`src/rtl/fractal_pkg.sv`:
```
// Constants and types shared by the frame-buffer reader and writer.
package fractal_pkg;

  localparam int H_ACTIVE_C = 640;
  localparam int V_ACTIVE_C = 480;
  localparam int FB_ADDR_W  = 19;
  localparam int DIV_W      = 7;

  typedef logic [11:0]          rgb12_t;
  typedef logic [FB_ADDR_W-1:0] fb_addr_t;
  typedef logic [DIV_W-1:0]     div_cnt_t;

  // Greyscale ramp: the top four bits of the count drive all three channels.
  function automatic rgb12_t grey12(input div_cnt_t count);
    return {count[6:3], count[6:3], count[6:3]};
  endfunction

endpackage

```
`src/rtl/fb_reader_if.sv`:
```
// Synchronous read port of the frame buffer: address/strobe out, data back one clock later.
interface fb_reader_if;
  import fractal_pkg::*;

  fb_addr_t addr_r;
  logic     rd_en;
  div_cnt_t dout;

  modport master (output addr_r, output rd_en, input  dout);
  modport slave  (input  addr_r, input  rd_en, output dout);

endinterface

```
`src/rtl/fb_reader_colour_map.sv`:
```
// Divergence count to RGB 4:4:4. FB_READER_PALETTE_EN selects the 16-entry palette,
// otherwise a greyscale ramp is produced.
module colour_map
  import fractal_pkg::*;
(
  input  div_cnt_t count_i,
  output rgb12_t   rgb_o
);

`ifdef FB_READER_PALETTE_EN
  // blue -> cyan -> yellow -> red, then back towards blue
  always_comb begin
    // NOTE: a default before the case keeps this purely combinational (no latch).
    rgb_o = '0;
    case (count_i[3:0])
      4'd0:  rgb_o = 12'h00F;
      4'd1:  rgb_o = 12'h05F;
      4'd2:  rgb_o = 12'h0AF;
      4'd3:  rgb_o = 12'h0FF;
      4'd4:  rgb_o = 12'h0FA;
      4'd5:  rgb_o = 12'h5F5;
      4'd6:  rgb_o = 12'hAF0;
      4'd7:  rgb_o = 12'hFF0;
      4'd8:  rgb_o = 12'hFC0;
      4'd9:  rgb_o = 12'hF80;
      4'd10: rgb_o = 12'hF40;
      4'd11: rgb_o = 12'hF00;
      4'd12: rgb_o = 12'hC03;
      4'd13: rgb_o = 12'h806;
      4'd14: rgb_o = 12'h409;
      4'd15: rgb_o = 12'h00C;
      default: rgb_o = '0;
    endcase
  end
`else
  assign rgb_o = grey12(count_i);
`endif

endmodule

```
`src/rtl/fb_reader.sv`:
```
// Frame-buffer read side: raster -> address -> RAM -> colour, syncs delayed to match.
// Colour mapping is selected by FB_READER_PALETTE_EN (see colour_map).
module fb_reader
  import fractal_pkg::*;
#(
  parameter int H_ACTIVE = H_ACTIVE_C,
  parameter int V_ACTIVE = V_ACTIVE_C,
  parameter int MAX_ITER = 100
) (
  input  logic        Clk_100M,
  input  logic        reset,
  input  logic        pixel_tick,
  input  logic        video_on,
  input  logic [9:0]  pixel_x,
  input  logic [9:0]  pixel_y,
  input  logic        hsync_in,
  input  logic        vsync_in,
  input  logic        read_enable,
  fb_reader_if.master fb,
  output logic        HS,
  output logic        VS,
  output rgb12_t      COLOUR_OUT,
  output fb_addr_t    in_set_count
);

  localparam logic [9:0] H_LIM   = 10'(H_ACTIVE);
  localparam logic [9:0] V_LIM   = 10'(V_ACTIVE);
  localparam fb_addr_t   LINE_W  = fb_addr_t'(H_ACTIVE);
  localparam div_cnt_t   MAX_CNT = div_cnt_t'(MAX_ITER);

  fb_addr_t addr_q,  addr_d;
  logic     rd_en_q, rd_en_d;
  logic     valid_q, valid_d;
  rgb12_t   colour_q, colour_d;
  logic [2:0] hs_q, hs_d, vs_q, vs_d;
  fb_addr_t acc_q, acc_d;
  fb_addr_t in_set_count_q, in_set_count_d;
  logic     blank_seen_q, blank_seen_d;
  logic     frame_live_q, frame_live_d;

  logic     frame_start, live_now, read_ok, in_set, snap;
  fb_addr_t pixel_addr;
  rgb12_t   mapped;

  colour_map u_colour_map (
    .count_i (fb.dout),
    .rgb_o   (mapped)
  );

  // The frame-start tick itself already honours the freshly sampled read_enable.
  assign frame_start = pixel_tick && (pixel_x == '0) && (pixel_y == '0);
  assign live_now    = frame_start ? read_enable : frame_live_q;
  assign read_ok     = video_on && (pixel_x < H_LIM) && (pixel_y < V_LIM) && live_now;
  assign pixel_addr  = fb_addr_t'(pixel_y) * LINE_W + fb_addr_t'(pixel_x);

  assign in_set = valid_q && (fb.dout == MAX_CNT);
  assign snap   = pixel_tick && (pixel_y == V_LIM) && !blank_seen_q;

  always_comb begin
    frame_live_d   = frame_start ? read_enable : frame_live_q;
    addr_d         = addr_q;
    rd_en_d        = 1'b0;
    if (pixel_tick && read_ok) begin
      addr_d  = pixel_addr;
      rd_en_d = 1'b1;
    end

    valid_d  = rd_en_q;
    colour_d = (valid_q && !in_set) ? mapped : '0;
    hs_d     = {hs_q[1:0], hsync_in};
    vs_d     = {vs_q[1:0], vsync_in};

    blank_seen_d   = pixel_tick ? (pixel_y == V_LIM) : blank_seen_q;
    in_set_count_d = in_set_count_q;
    acc_d          = acc_q;
    if (snap) begin
      in_set_count_d = acc_q;
      acc_d          = '0;
    end else if (in_set && (acc_q != '1)) begin
      acc_d = acc_q + 1'b1;
    end
  end

  // NOTE: state updates use non-blocking assignments so every register sees pre-edge values.
  always_ff @(posedge Clk_100M or negedge reset) begin
    if (!reset) begin
      frame_live_q   <= 1'b0;
      addr_q         <= '0;
      rd_en_q        <= 1'b0;
      valid_q        <= 1'b0;
      colour_q       <= '0;
      hs_q           <= '1;
      vs_q           <= '1;
      acc_q          <= '0;
      in_set_count_q <= '0;
      blank_seen_q   <= 1'b0;
    end else begin
      frame_live_q   <= frame_live_d;
      addr_q         <= addr_d;
      rd_en_q        <= rd_en_d;
      valid_q        <= valid_d;
      colour_q       <= colour_d;
      hs_q           <= hs_d;
      vs_q           <= vs_d;
      acc_q          <= acc_d;
      in_set_count_q <= in_set_count_d;
      blank_seen_q   <= blank_seen_d;
    end
  end

  assign fb.addr_r    = addr_q;
  assign fb.rd_en     = rd_en_q;
  assign COLOUR_OUT   = colour_q;
  assign HS           = hs_q[2];
  assign VS           = vs_q[2];
  assign in_set_count = in_set_count_q;

endmodule

```
`src/flat_wrapper.sv`:
```
// flat-port wrapper written by rule: the top's interface ports become plain ports
module fb_reader_flat import fractal_pkg::*;
#(
  parameter int H_ACTIVE = H_ACTIVE_C,
  parameter int V_ACTIVE = V_ACTIVE_C,
  parameter int MAX_ITER = 100
)
  (Clk_100M, reset, pixel_tick, video_on, pixel_x, pixel_y, hsync_in, vsync_in, read_enable, HS, VS, COLOUR_OUT, in_set_count, fb_addr_r, fb_rd_en, fb_dout);
  fb_reader_if fb_i ();
  input  logic Clk_100M;
  input  logic reset;
  input  logic pixel_tick;
  input  logic video_on;
  input  logic [9:0] pixel_x;
  input  logic [9:0] pixel_y;
  input  logic hsync_in;
  input  logic vsync_in;
  input  logic read_enable;
  output logic HS;
  output logic VS;
  output rgb12_t COLOUR_OUT;
  output fb_addr_t in_set_count;
  output wire logic [$bits(fb_i.addr_r)-1:0] fb_addr_r;
  output wire logic [$bits(fb_i.rd_en)-1:0] fb_rd_en;
  input wire logic [$bits(fb_i.dout)-1:0] fb_dout;
  assign fb_addr_r = fb_i.addr_r;
  assign fb_rd_en = fb_i.rd_en;
  assign fb_i.dout = fb_dout;
  fb_reader #(.H_ACTIVE(H_ACTIVE), .V_ACTIVE(V_ACTIVE), .MAX_ITER(MAX_ITER)) u_core (.Clk_100M(Clk_100M), .reset(reset), .pixel_tick(pixel_tick), .video_on(video_on), .pixel_x(pixel_x), .pixel_y(pixel_y), .hsync_in(hsync_in), .vsync_in(vsync_in), .read_enable(read_enable), .fb(fb_i), .HS(HS), .VS(VS), .COLOUR_OUT(COLOUR_OUT), .in_set_count(in_set_count));
endmodule
```
`config.mk`:
```
export PLATFORM = asap7
export DESIGN_NAME = fb_reader_flat
export DESIGN_NICKNAME = d
export VERILOG_FILES = /design/src/rtl/fractal_pkg.sv /design/src/rtl/fb_reader_if.sv /design/src/rtl/fb_reader_colour_map.sv /design/src/rtl/fb_reader.sv /design/src/flat_wrapper.sv
export SDC_FILE = /design/constraint.sdc
export NUM_CORES = 1
export LEC_CHECK = 0
export ABC_CLOCK_PERIOD_IN_PS = 290
export BUFFER_PORTS_ARGS = -buffer_cell BUFx2_ASAP7_75t_R
export CORE_MARGIN = 2
export CORE_UTILIZATION = 51
export CORNER = BC
export DETAILED_ROUTE_END_ITERATION = 12
export GPL_TIMING_DRIVEN = 1
export HOLD_SLACK_MARGIN = 12.0
export PLACE_DENSITY = 0.78
export SLEW_MARGIN = 10
export SYNTH_ARGS = -nofsm -noshare
export SYNTH_HDL_FRONTEND = slang
export SYNTH_SLANG_ARGS = --single-unit
```
`constraint.sdc`:
```
# times in ps, capacitances in fF
create_clock -name Clk_100M -period 290 [get_ports Clk_100M]
set_clock_uncertainty 10 [all_clocks]
set_input_delay 29 -clock Clk_100M [delete_from_list [all_inputs] [get_ports Clk_100M]]
set_output_delay 29 -clock Clk_100M [all_outputs]
set_load 1 [all_outputs]
```
==> results of run 1 <==
[kinds of logic after synthesis]
| group | synth area share |
|---|---|
| and+or+nand+nor | 0.2294 |
| buffers and inverters | 0.08958 |
| AOI/OAI and AO/OA | 0.1584 |
| DFF | 0.4352 |
| xor gates and xnor gates | 0.07261 |
| adders and majority gates | 0.01414 |
| other | 0.0007072 |
[final timing paths]
check	cells past startpoint	slack (ps)	startpoint	endpoint
max	8	24	u_core.valid_q	u_core.acc_q[13]
min	4	13	video_on	u_core.fb.addr_r[18]
max reg2reg	8	24	u_core.valid_q	u_core.acc_q[13]
min reg2reg	1	19	u_core.hs_q[1]	u_core.hs_q[2]
max in group asynchronous	5	210	reset	u_core.acc_q[8]
min in group asynchronous	5	26	reset	u_core.hs_q[2]
[cell usage after synthesis (all sizes together)]
cell | count | share of area
DFFASRHQN | 71 | 0.44
INV | 67 | 0.048
OA21 | 37 | 0.061
NAND2 | 36 | 0.052
BUF | 29 | 0.041
AND2 | 28 | 0.043
AO21 | 22 | 0.033
OR3 | 17 | 0.024
XNOR2 | 17 | 0.044
AND3 | 14 | 0.020
OR2 | 14 | 0.020
NOR2 | 12 | 0.017
XOR2 | 11 | 0.029
OR4 | 10 | 0.017
AND4 | 8 | 0.013
OAI21 | 7 | 0.013
AO31 | 5 | 0.019
NOR3 | 5 | 0.013
FA | 3 | 0.0099
OA211 | 3 | 0.0057
OA31 | 3 | 0.011
AO221 | 2 | 0.0047
MAJ | 2 | 0.0042
NAND3 | 2 | 0.0052
OR5 | 2 | 0.0038
AND5 | 1 | 0.0019
AO22 | 1 | 0.0021
AO32 | 1 | 0.0019
AOI211 | 1 | 0.0028
AOI21 | 1 | 0.0019
AOI22 | 1 | 0.0024
TIEHI | 1 | 0.00071
[routing by layer]
layer,vias to the layer above,part of all wire,GRT usage
M1,1714,-,-
M2,2465,0.38,0.1503
M3,243,0.49,0.1363
M4,51,0.085,0.01655
M5,0,0.041,0.02556
M6,0,0,0
M7,-,0,0
[report_power, final]
group,internal [uW],switching (uW)
Combinational,150,131
Sequential,330,18.6
Clock,169,124
Total,649,273
[area by class of cell]
| cell class | instances | area, sq um |
|---|---|---|
| fill | 598 | 40.34 |
| multi-input combinational | 266 | 29.35 |
| sequential | 71 | 26.91 |
| timing repair buffer | 145 | 10.76 |
| tie | 71 | 3.106 |
| inverter | 67 | 2.989 |
| tap | 80 | 2.333 |
| clock buffer | 15 | 1.939 |
| clock inverter | 1 | 0.07290 |
[critical path: stages, from the launching register on]
cell and delay, ps:
DFFASRHQNx1 43, OR4x1 27, OR4x1 38, AO31x2 29, OR4x1 35, OR2x2 23
NOR2x1 9, XNOR2x2 21, AND2x2 14
[registers in the layout, indices dropped and copies added (netlist names), 3 cells and up]
| name | flops |
|---|---|
| u_core.COLOUR_OUT | 4 |
| u_core.acc_q | 19 |
| u_core.fb.addr_r | 19 |
| u_core.in_set_count | 19 |
| u_core.vs_q | 3 |
| u_core.hs_q | 3 |
[what timing repair did]
item | 4_1_cts | 5_1_grt
setup buffers | 0 | 0
hold buffers | 46 | 0
endpoints found under the hold margin | 45 | 0
[through the flow]
stage	hold WS, ps	total power (uW)	std cells	area [sq um]	utilization
after CTS	12.87	924.9	716	77.46	0.6576
after global placement	20.35	621.4	654	72.10	0.6120
final	13.16	922.2	716	77.46	0.6576
after floorplan	-6.792	553.3	504	64.91	-
after global routing	13.12	948.4	716	77.46	0.6576
after detailed placement	20.66	624.8	654	72.10	0.6120
[cell usage in the layout (no fill, tap or decap), drive strengths merged, types with 2 or more instances in the layout]
master / netlist / layout
AO21: 22 / 22
OR2: 14 / 14
FA: 3 / 3
NAND2: 36 / 36
OA31: 3 / 3
AO221: 2 / 2
XNOR2: 17 / 17
NOR3: 5 / 5
OR4: 10 / 10
INV: 67 / 68
BUF: 29 / 160
NAND3: 2 / 2
AO31: 5 / 5
OR5: 2 / 2
AND3: 14 / 14
OA211: 3 / 3
AND4: 8 / 8
XOR2: 11 / 11
NOR2: 12 / 12
DFFASRHQN: 71 / 71
OAI21: 7 / 7
OA21: 37 / 37
OR3: 17 / 17
TIEHI: 1 / 71
MAJ: 2 / 2
AND2: 28 / 28
==> flow_summary.json, run 1 <==
{
  "status": "finished, final reports clean",
  "yosys.cell_types.count": 38,
  "cts_buffers": 9,
  "vias_per_cell": 6.247,
  "post_cts_resized": 0,
  "die_h_um": 15.01,
  "wl_per_cell_um": 1.733,
  "drive_gt1_frac": 0.4591,
  "n_antenna_cell": 0,
  "drv_cap": 0,
  "critPathLaunchType": "register",
  "grt_pass1_vias": 4225,
  "wl_m2_um": 471,
  "power_density_mw_per_mm2": 11900,
  "relSlewSlack": 0.7160,
  "nNetsFinal": 668,
  "arrival_ps": 288,
  "clk_latency_ps": 46,
  "cts.clk_slew.worst_paths_ps": 15,
  "setup_ws_ps": 23.74,
  "area_growth_syn_to_layout_pct": 25.25,
  "vdd_drop_max_uv": 7185,
  "firstDrtPassIters": 4,
  "antenna_left": 0,
  "path_class": "reg -> reg",
  "core_area_sq_um": 117.8,
  "dp_slack_ps": 11.94,
  "grt_pass1_wl_mm": 2.035,
  "overflow": 0,
  "portBuffers": 86,
  "m4WireLength_um": 105,
  "cp_max_fo": 8,
  "synth_area_sq_um": 61.85,
  "io-pin-count": 87,
  "gp_congestion": 0.5249,
  "final-hold-violation-count": 0,
  "drt-total-wl_mm": 1.241,
  "drt_iter0_markers": 72,
  "final.period_utilization": 0.9181,
  "clkSinkCount": 71,
  "avgSynthCellArea_sq_um": 0.1425,
  "die_x_um": 15.01,
  "p_leak_uw": 0.04412,
  "initial_utilization": 0.5250,
  "worstMarginPinSlew_ps": 90.89,
  "max_freq_ghz": 3.756,
  "core.rowCount": 40,
  "grt_usage": 0.06727,
  "syn_inst": 434,
  "fin_tns_setup_ps": 0,
  "rsz0062_at_grt": "no",
  "synth_seq_area_share": 0.4352,
  "synth_warnings": 1,
  "m3_length_um": 613,
  "drcViolationCount": 0,
  "hpwl_um": 950.7,
  "worstSetupEndpointType": "register",
  "cp_data_required_time_ps": 312,
  "htreeDepth": 3,
  "finalCriticalPeriod_ps": 266.3,
  "holdCritPathClass": "in -> reg",
  "synth_seq_cells": 71,
  "cts_tree": "done",
  "setup_viol": 0,
  "cts_root_buf": "BUFx4",
  "grt_max_degree": 29,
  "num_vias": 4473,
  "clockBufferDepth": 2,
  "slew_viol_final": 0,
  "dieArea_sq_um": 225.4
}
Power figures use the tool's default switching activity.
==> run 2: changes to the inputs <==
CORE_ASPECT_RATIO = 1.4   (was default)
==> run 2 against run 1 <==
Effect of this change:
- clock power decreased by 13%
- register-to-register slack about the same
- first-iteration DRC count increased by 39%
- flip-flop and latch count unchanged
- die area increased by 0.56%
- total power decreased by 4.3%
- utilization increased by 0.43 points
- sequential share of layout area about the same
- combinational power about the same
- critical path type unchanged
- largest cell class unchanged
==> flow_summary.json, run 2 (same netlist as run 1, synthesis figures left out) <==
{
  "cts.clk_slew.worst_paths_ps": 18,
  "portBuffers": 86,
  "path_cells": "OR5x1 > NOR3x1 > AO31x2 > OR4x1 > OR2x2 > NOR2x1 > XNOR2x2 > AND2x2",
  "vdd_drop_max_uv": 3318,
  "grt_pass1_vias": 4125,
  "finalCriticalPeriod_ps": 265.7,
  "post_cts_resized": 0,
  "grt_max_degree": 46,
  "clk_latency_ps": 47,
  "arrival_ps": 288,
  "clockBufferDepth": 2,
  "drt_iter0_markers": 100,
  "n_antenna_cell": 0,
  "cts_buffers": 9,
  "firstDrtPassIters": 4,
  "final_cell_mix": "BUFx2 (129), DFFASRHQNx1 (71), TIEHIx1 (71)",
  "cp_num_buf_inv": 0,
  "drcViolationCount": 0,
  "r2r_cells": 8,
  "die_x_um": 13.31,
  "max_freq_ghz": 3.764,
  "worstSetupEndpointType": "register",
  "fin_tns_setup_ps": 0,
  "cts_setup_buffers": 0,
  "power_density_mw_per_mm2": 11380,
  "setup_viol": 0,
  "num_vias": 4326,
  "slowest_delay_ps": 54,
  "status": "finished, final reports clean",
  "relSlewSlack": 0.6869,
  "grt_usage": 0.06616,
  "cp_top_family": "simple AND/OR/NAND/NOR gates",
  "hpwl_um": 965,
  "slew_viol_final": 0,
  "wl_per_cell_um": 1.662,
  "p_leak_uw": 0.04393,
  "cts_tree": "done",
  "htreeDepth": 3,
  "core.rowCount": 47,
  "holdCritPathClass": "in -> async",
  "worstReg2RegStart": "u_core.acc_q[2]",
  "area_growth_syn_to_layout_pct": 25.39,
  "final-hold-violation-count": 0,
  "rsz0062_at_grt": "no",
  "nNetsFinal": 667,
  "final.period_utilization": 0.9161,
  "grt_pass1_wl_mm": 1.981,
  "cts_hold_buffers": 43,
  "critPathLaunchType": "register",
  "fin_total_pwr_uw": 882.2,
  "gp_congestion": 0.5482,
  "cp_data_required_time_ps": 312,
  "die_h_um": 17.03,
  "antenna_left": 0,
  "io-pin-count": 87,
  "rr_endpoint": "u_core.acc_q[13]",
  "crit_slowest_cell": "DFFASRHQNx1",
  "drv_cap": 0,
  "wl_m2_um": 391,
  "final_common_cell": "BUFx2",
  "vias_per_cell": 5.942,
  "cp_max_fo": 8,
  "drt-total-wl_mm": 1.210,
  "rrSetupSlack_ps": 24,
  "dieArea_sq_um": 226.6,
  "clkSinkCount": 71,
  "finish.utilization": 0.6618,
  "worstMarginPinSlew_ps": 100.2,
  "cts_root_buf": "BUFx4",
  "initial_utilization": 0.5278,
  "drive_gt1_frac": 0.4574,
  "core_area_sq_um": 117.2,
  "m3_length_um": 660,
  "overflow": 0,
  "m4WireLength_um": 95,
  "path_class": "reg -> reg"
}
-- run 2: worst max-delay path by stage --
stage	startpoint	endpoint	slack, ps	cells past startpoint
after floorplan	pixel_y[2]	u_core.fb.addr_r[18]	5	11
after global placement	pixel_y[3]	u_core.fb.addr_r[18]	18	10
after detailed placement	pixel_y[3]	u_core.fb.addr_r[18]	17	10
after CTS	u_core.acc_q[2]	u_core.acc_q[13]	25	8
after global routing	u_core.acc_q[2]	u_core.acc_q[13]	17	8
final	u_core.acc_q[2]	u_core.acc_q[13]	24	8
-- run 2: metal layers --
metal,GRT usage,share of wire
M7,0,0
M6,0,0
M5,0.02649,0.051
M4,0.02165,0.079
M3,0.1508,0.55
M2,0.1209,0.32
-- run 2: layout make-up --
cell class | count | area (sq um)
fill | 604 | 39.63
tap | 94 | 2.741
clock inverter | 4 | 0.3499
sequential | 71 | 26.91
tie | 71 | 3.106
multi-input combinational | 266 | 29.35
clock buffer | 11 | 1.327
inverter | 67 | 2.989
timing repair buffer | 144 | 10.77
-- run 2: report_power, final --
part / switching (uW) / leakage [uW] / internal, uW
logic: 130 / 0.0344 / 150
clock network: 133 / 0.00133 / 121
registers: 18.4 / 0.00821 / 329
-- run 2: per-stage QoR --
step	hold slack (ps)	std cells	area (sq um)	worst slack (ps)
2_1_floorplan	-6.792	504	64.91	4.746
3_3_place_gp	20.12	670	72.74	18.45
3_5_place_dp	20.17	670	72.74	16.75
4_1_cts	12.26	728	77.55	25.02
5_1_grt	12.37	728	77.55	17.02
6_report	12.37	728	77.55	24.34
-- run 2: worst register-to-register path: cells and delay by family (launching register included) --
kind / cells / stage delay [ps]
AND/OR/NAND/NOR: 6 / 140
flip-flops: 1 / 54
AO/OA/AOI/OAI: 1 / 26
XOR/XNOR: 1 / 22
==> run 3: changes to the inputs <==
CORE_UTILIZATION = 53   (was 51)
CTS_BUF_LIST = BUFx8_ASAP7_75t_R   (was default)
PLACE_DENSITY = 0.8   (was 0.78)
==> run 3 against run 2 <==
Effect of this change:
- critical path depth is the same
- flip-flop and latch count is the same
- clock power increased by 30%
- largest power group unchanged
- worst setup slack better by 3.2 ps
- via count fell by 0.62%
- cell area fell by 0.49%
- global-route usage is 0.13 points higher
- critical path type unchanged
- clock-buffer cell count is the same
- combinational power is 1% lower
- routed wire length decreased by 0.66%
- sequential share of layout area grew 0.17 points
- die area fell by 2.8%
==> flow_summary.json, run 3 (same netlist as run 1, synthesis figures left out) <==
{
  "status": "finished, final reports clean",
  "slowest_delay_ps": 51,
  "relSlewSlack": 0.4128,
  "final_common_cell": "BUFx2",
  "cp_num_buf_inv": 0,
  "grt_pass1_wl_mm": 1.985,
  "final.period_utilization": 0.9049,
  "grt_usage": 0.06742,
  "grt_pass1_vias": 4195,
  "htreeDepth": 3,
  "rr_endpoint": "u_core.acc_q[13]",
  "wl_per_cell_um": 1.686,
  "m3_length_um": 646,
  "clkSinkCount": 71,
  "wl_m2_um": 386,
  "crit_slowest_cell": "DFFASRHQNx1",
  "dieArea_sq_um": 220.3,
  "n_antenna_cell": 0,
  "clockBufferDepth": 2,
  "finalCriticalPeriod_ps": 262.4,
  "cts_buffers": 9,
  "vias_per_cell": 6.029,
  "antenna_left": 0,
  "cts_tree": "done",
  "gp_congestion": 0.5607,
  "fin_total_pwr_uw": 955.0,
  "overflow": 0,
  "arrival_ps": 279,
  "nNetsFinal": 653,
  "core.rowCount": 46,
  "cp_data_required_time_ps": 306,
  "core_area_sq_um": 112.7,
  "die_h_um": 16.78,
  "initial_utilization": 0.5489,
  "max_freq_ghz": 3.811,
  "worstReg2RegStart": "u_core.acc_q[3]",
  "portBuffers": 86,
  "critPathLaunchType": "register",
  "path_cells": "OR5x1 > NOR3x1 > AO31x2 > OR4x1 > OR2x2 > NOR2x1 > XNOR2x2 > AND2x2",
  "post_cts_resized": 0,
  "path_class": "reg -> reg",
  "drive_gt1_frac": 0.4461,
  "holdCritPathClass": "in -> async",
  "slew_viol_final": 0,
  "worstMarginPinSlew_ps": 187.9,
  "final-hold-violation-count": 0,
  "hpwl_um": 948.4,
  "power_density_mw_per_mm2": 12370,
  "m4WireLength_um": 108,
  "firstDrtPassIters": 4,
  "drv_cap": 0,
  "clk_latency_ps": 41,
  "setup_viol": 0,
  "area_growth_syn_to_layout_pct": 24.78,
  "die_x_um": 13.13,
  "fin_tns_setup_ps": 0,
  "p_leak_uw": 0.04391,
  "vdd_drop_max_uv": 4325,
  "r2r_cells": 8,
  "drt-total-wl_mm": 1.202,
  "worstSetupEndpointType": "register",
  "finish.utilization": 0.6849,
  "cts_root_buf": "BUFx8",
  "cp_top_family": "simple AND/OR/NAND/NOR gates",
  "cts_hold_buffers": 30,
  "drcViolationCount": 0,
  "grt_max_degree": 49,
  "rsz0062_at_grt": "no",
  "cts_setup_buffers": 0,
  "drt_iter0_markers": 66,
  "rrSetupSlack_ps": 28,
  "num_vias": 4299,
  "io-pin-count": 87,
  "cp_max_fo": 8,
  "final_cell_mix": "BUFx2 (116), DFFASRHQNx1 (71), TIEHIx1 (71)",
  "cts.clk_slew.worst_paths_ps": 12
}
[run 3: cell type report]
cell class,count,area [sq um]
Tie cell,71,3.106
Timing Repair Buffer,130,9.739
Clock buffer,11,1.925
Tap cell,92,2.683
Sequential cell,71,26.91
Fill cell,617,35.50
Clock inverter,5,0.4666
Multi-Input combinational cell,266,29.35
Inverter,67,2.989
[run 3: report_power, final]
group	switching (uW)	leakage (uW)	total [uW]	internal (uW)
Clock	147	0.00203	329	183
Sequential	18.1	0.00821	349	331
Combinational	129	0.0337	276	147
[run 3: worst max-delay path by stage]
| stage | end | start | slack, ps | depth (start not counted) |
|---|---|---|---|---|
| 6_report | u_core.acc_q[13] | u_core.acc_q[3] | 28 | 8 |
| 5_1_grt | u_core.acc_q[13] | u_core.acc_q[3] | 20 | 8 |
| 4_1_cts | u_core.acc_q[13] | u_core.acc_q[2] | 28 | 8 |
| 3_5_place_dp | u_core.fb.addr_r[18] | pixel_y[2] | 9 | 11 |
| 3_3_place_gp | u_core.fb.addr_r[18] | pixel_y[2] | 13 | 11 |
| 2_1_floorplan | u_core.fb.addr_r[18] | pixel_y[2] | 5 | 11 |
[run 3: per-layer routing]
layer,share of wire,vias up,track usage
M4,0.090,55,0.02409
M7,0,-,0
M5,0.051,0,0.02850
M6,0,0,0
M2,0.32,2302,0.1231
M3,0.54,258,0.1504
M1,-,1684,-
[run 3: stage by stage]
stage	instance area, sq um	instances	setup WS, ps	hold slack [ps]
floorplan	64.91	504	4.746	-6.792
global route	77.17	713	20.17	15.32
global placement	72.59	667	12.87	20.12
detailed placement	72.59	667	9.020	20.18
CTS	77.17	713	27.65	14.06
finish	77.17	713	27.57	14.72
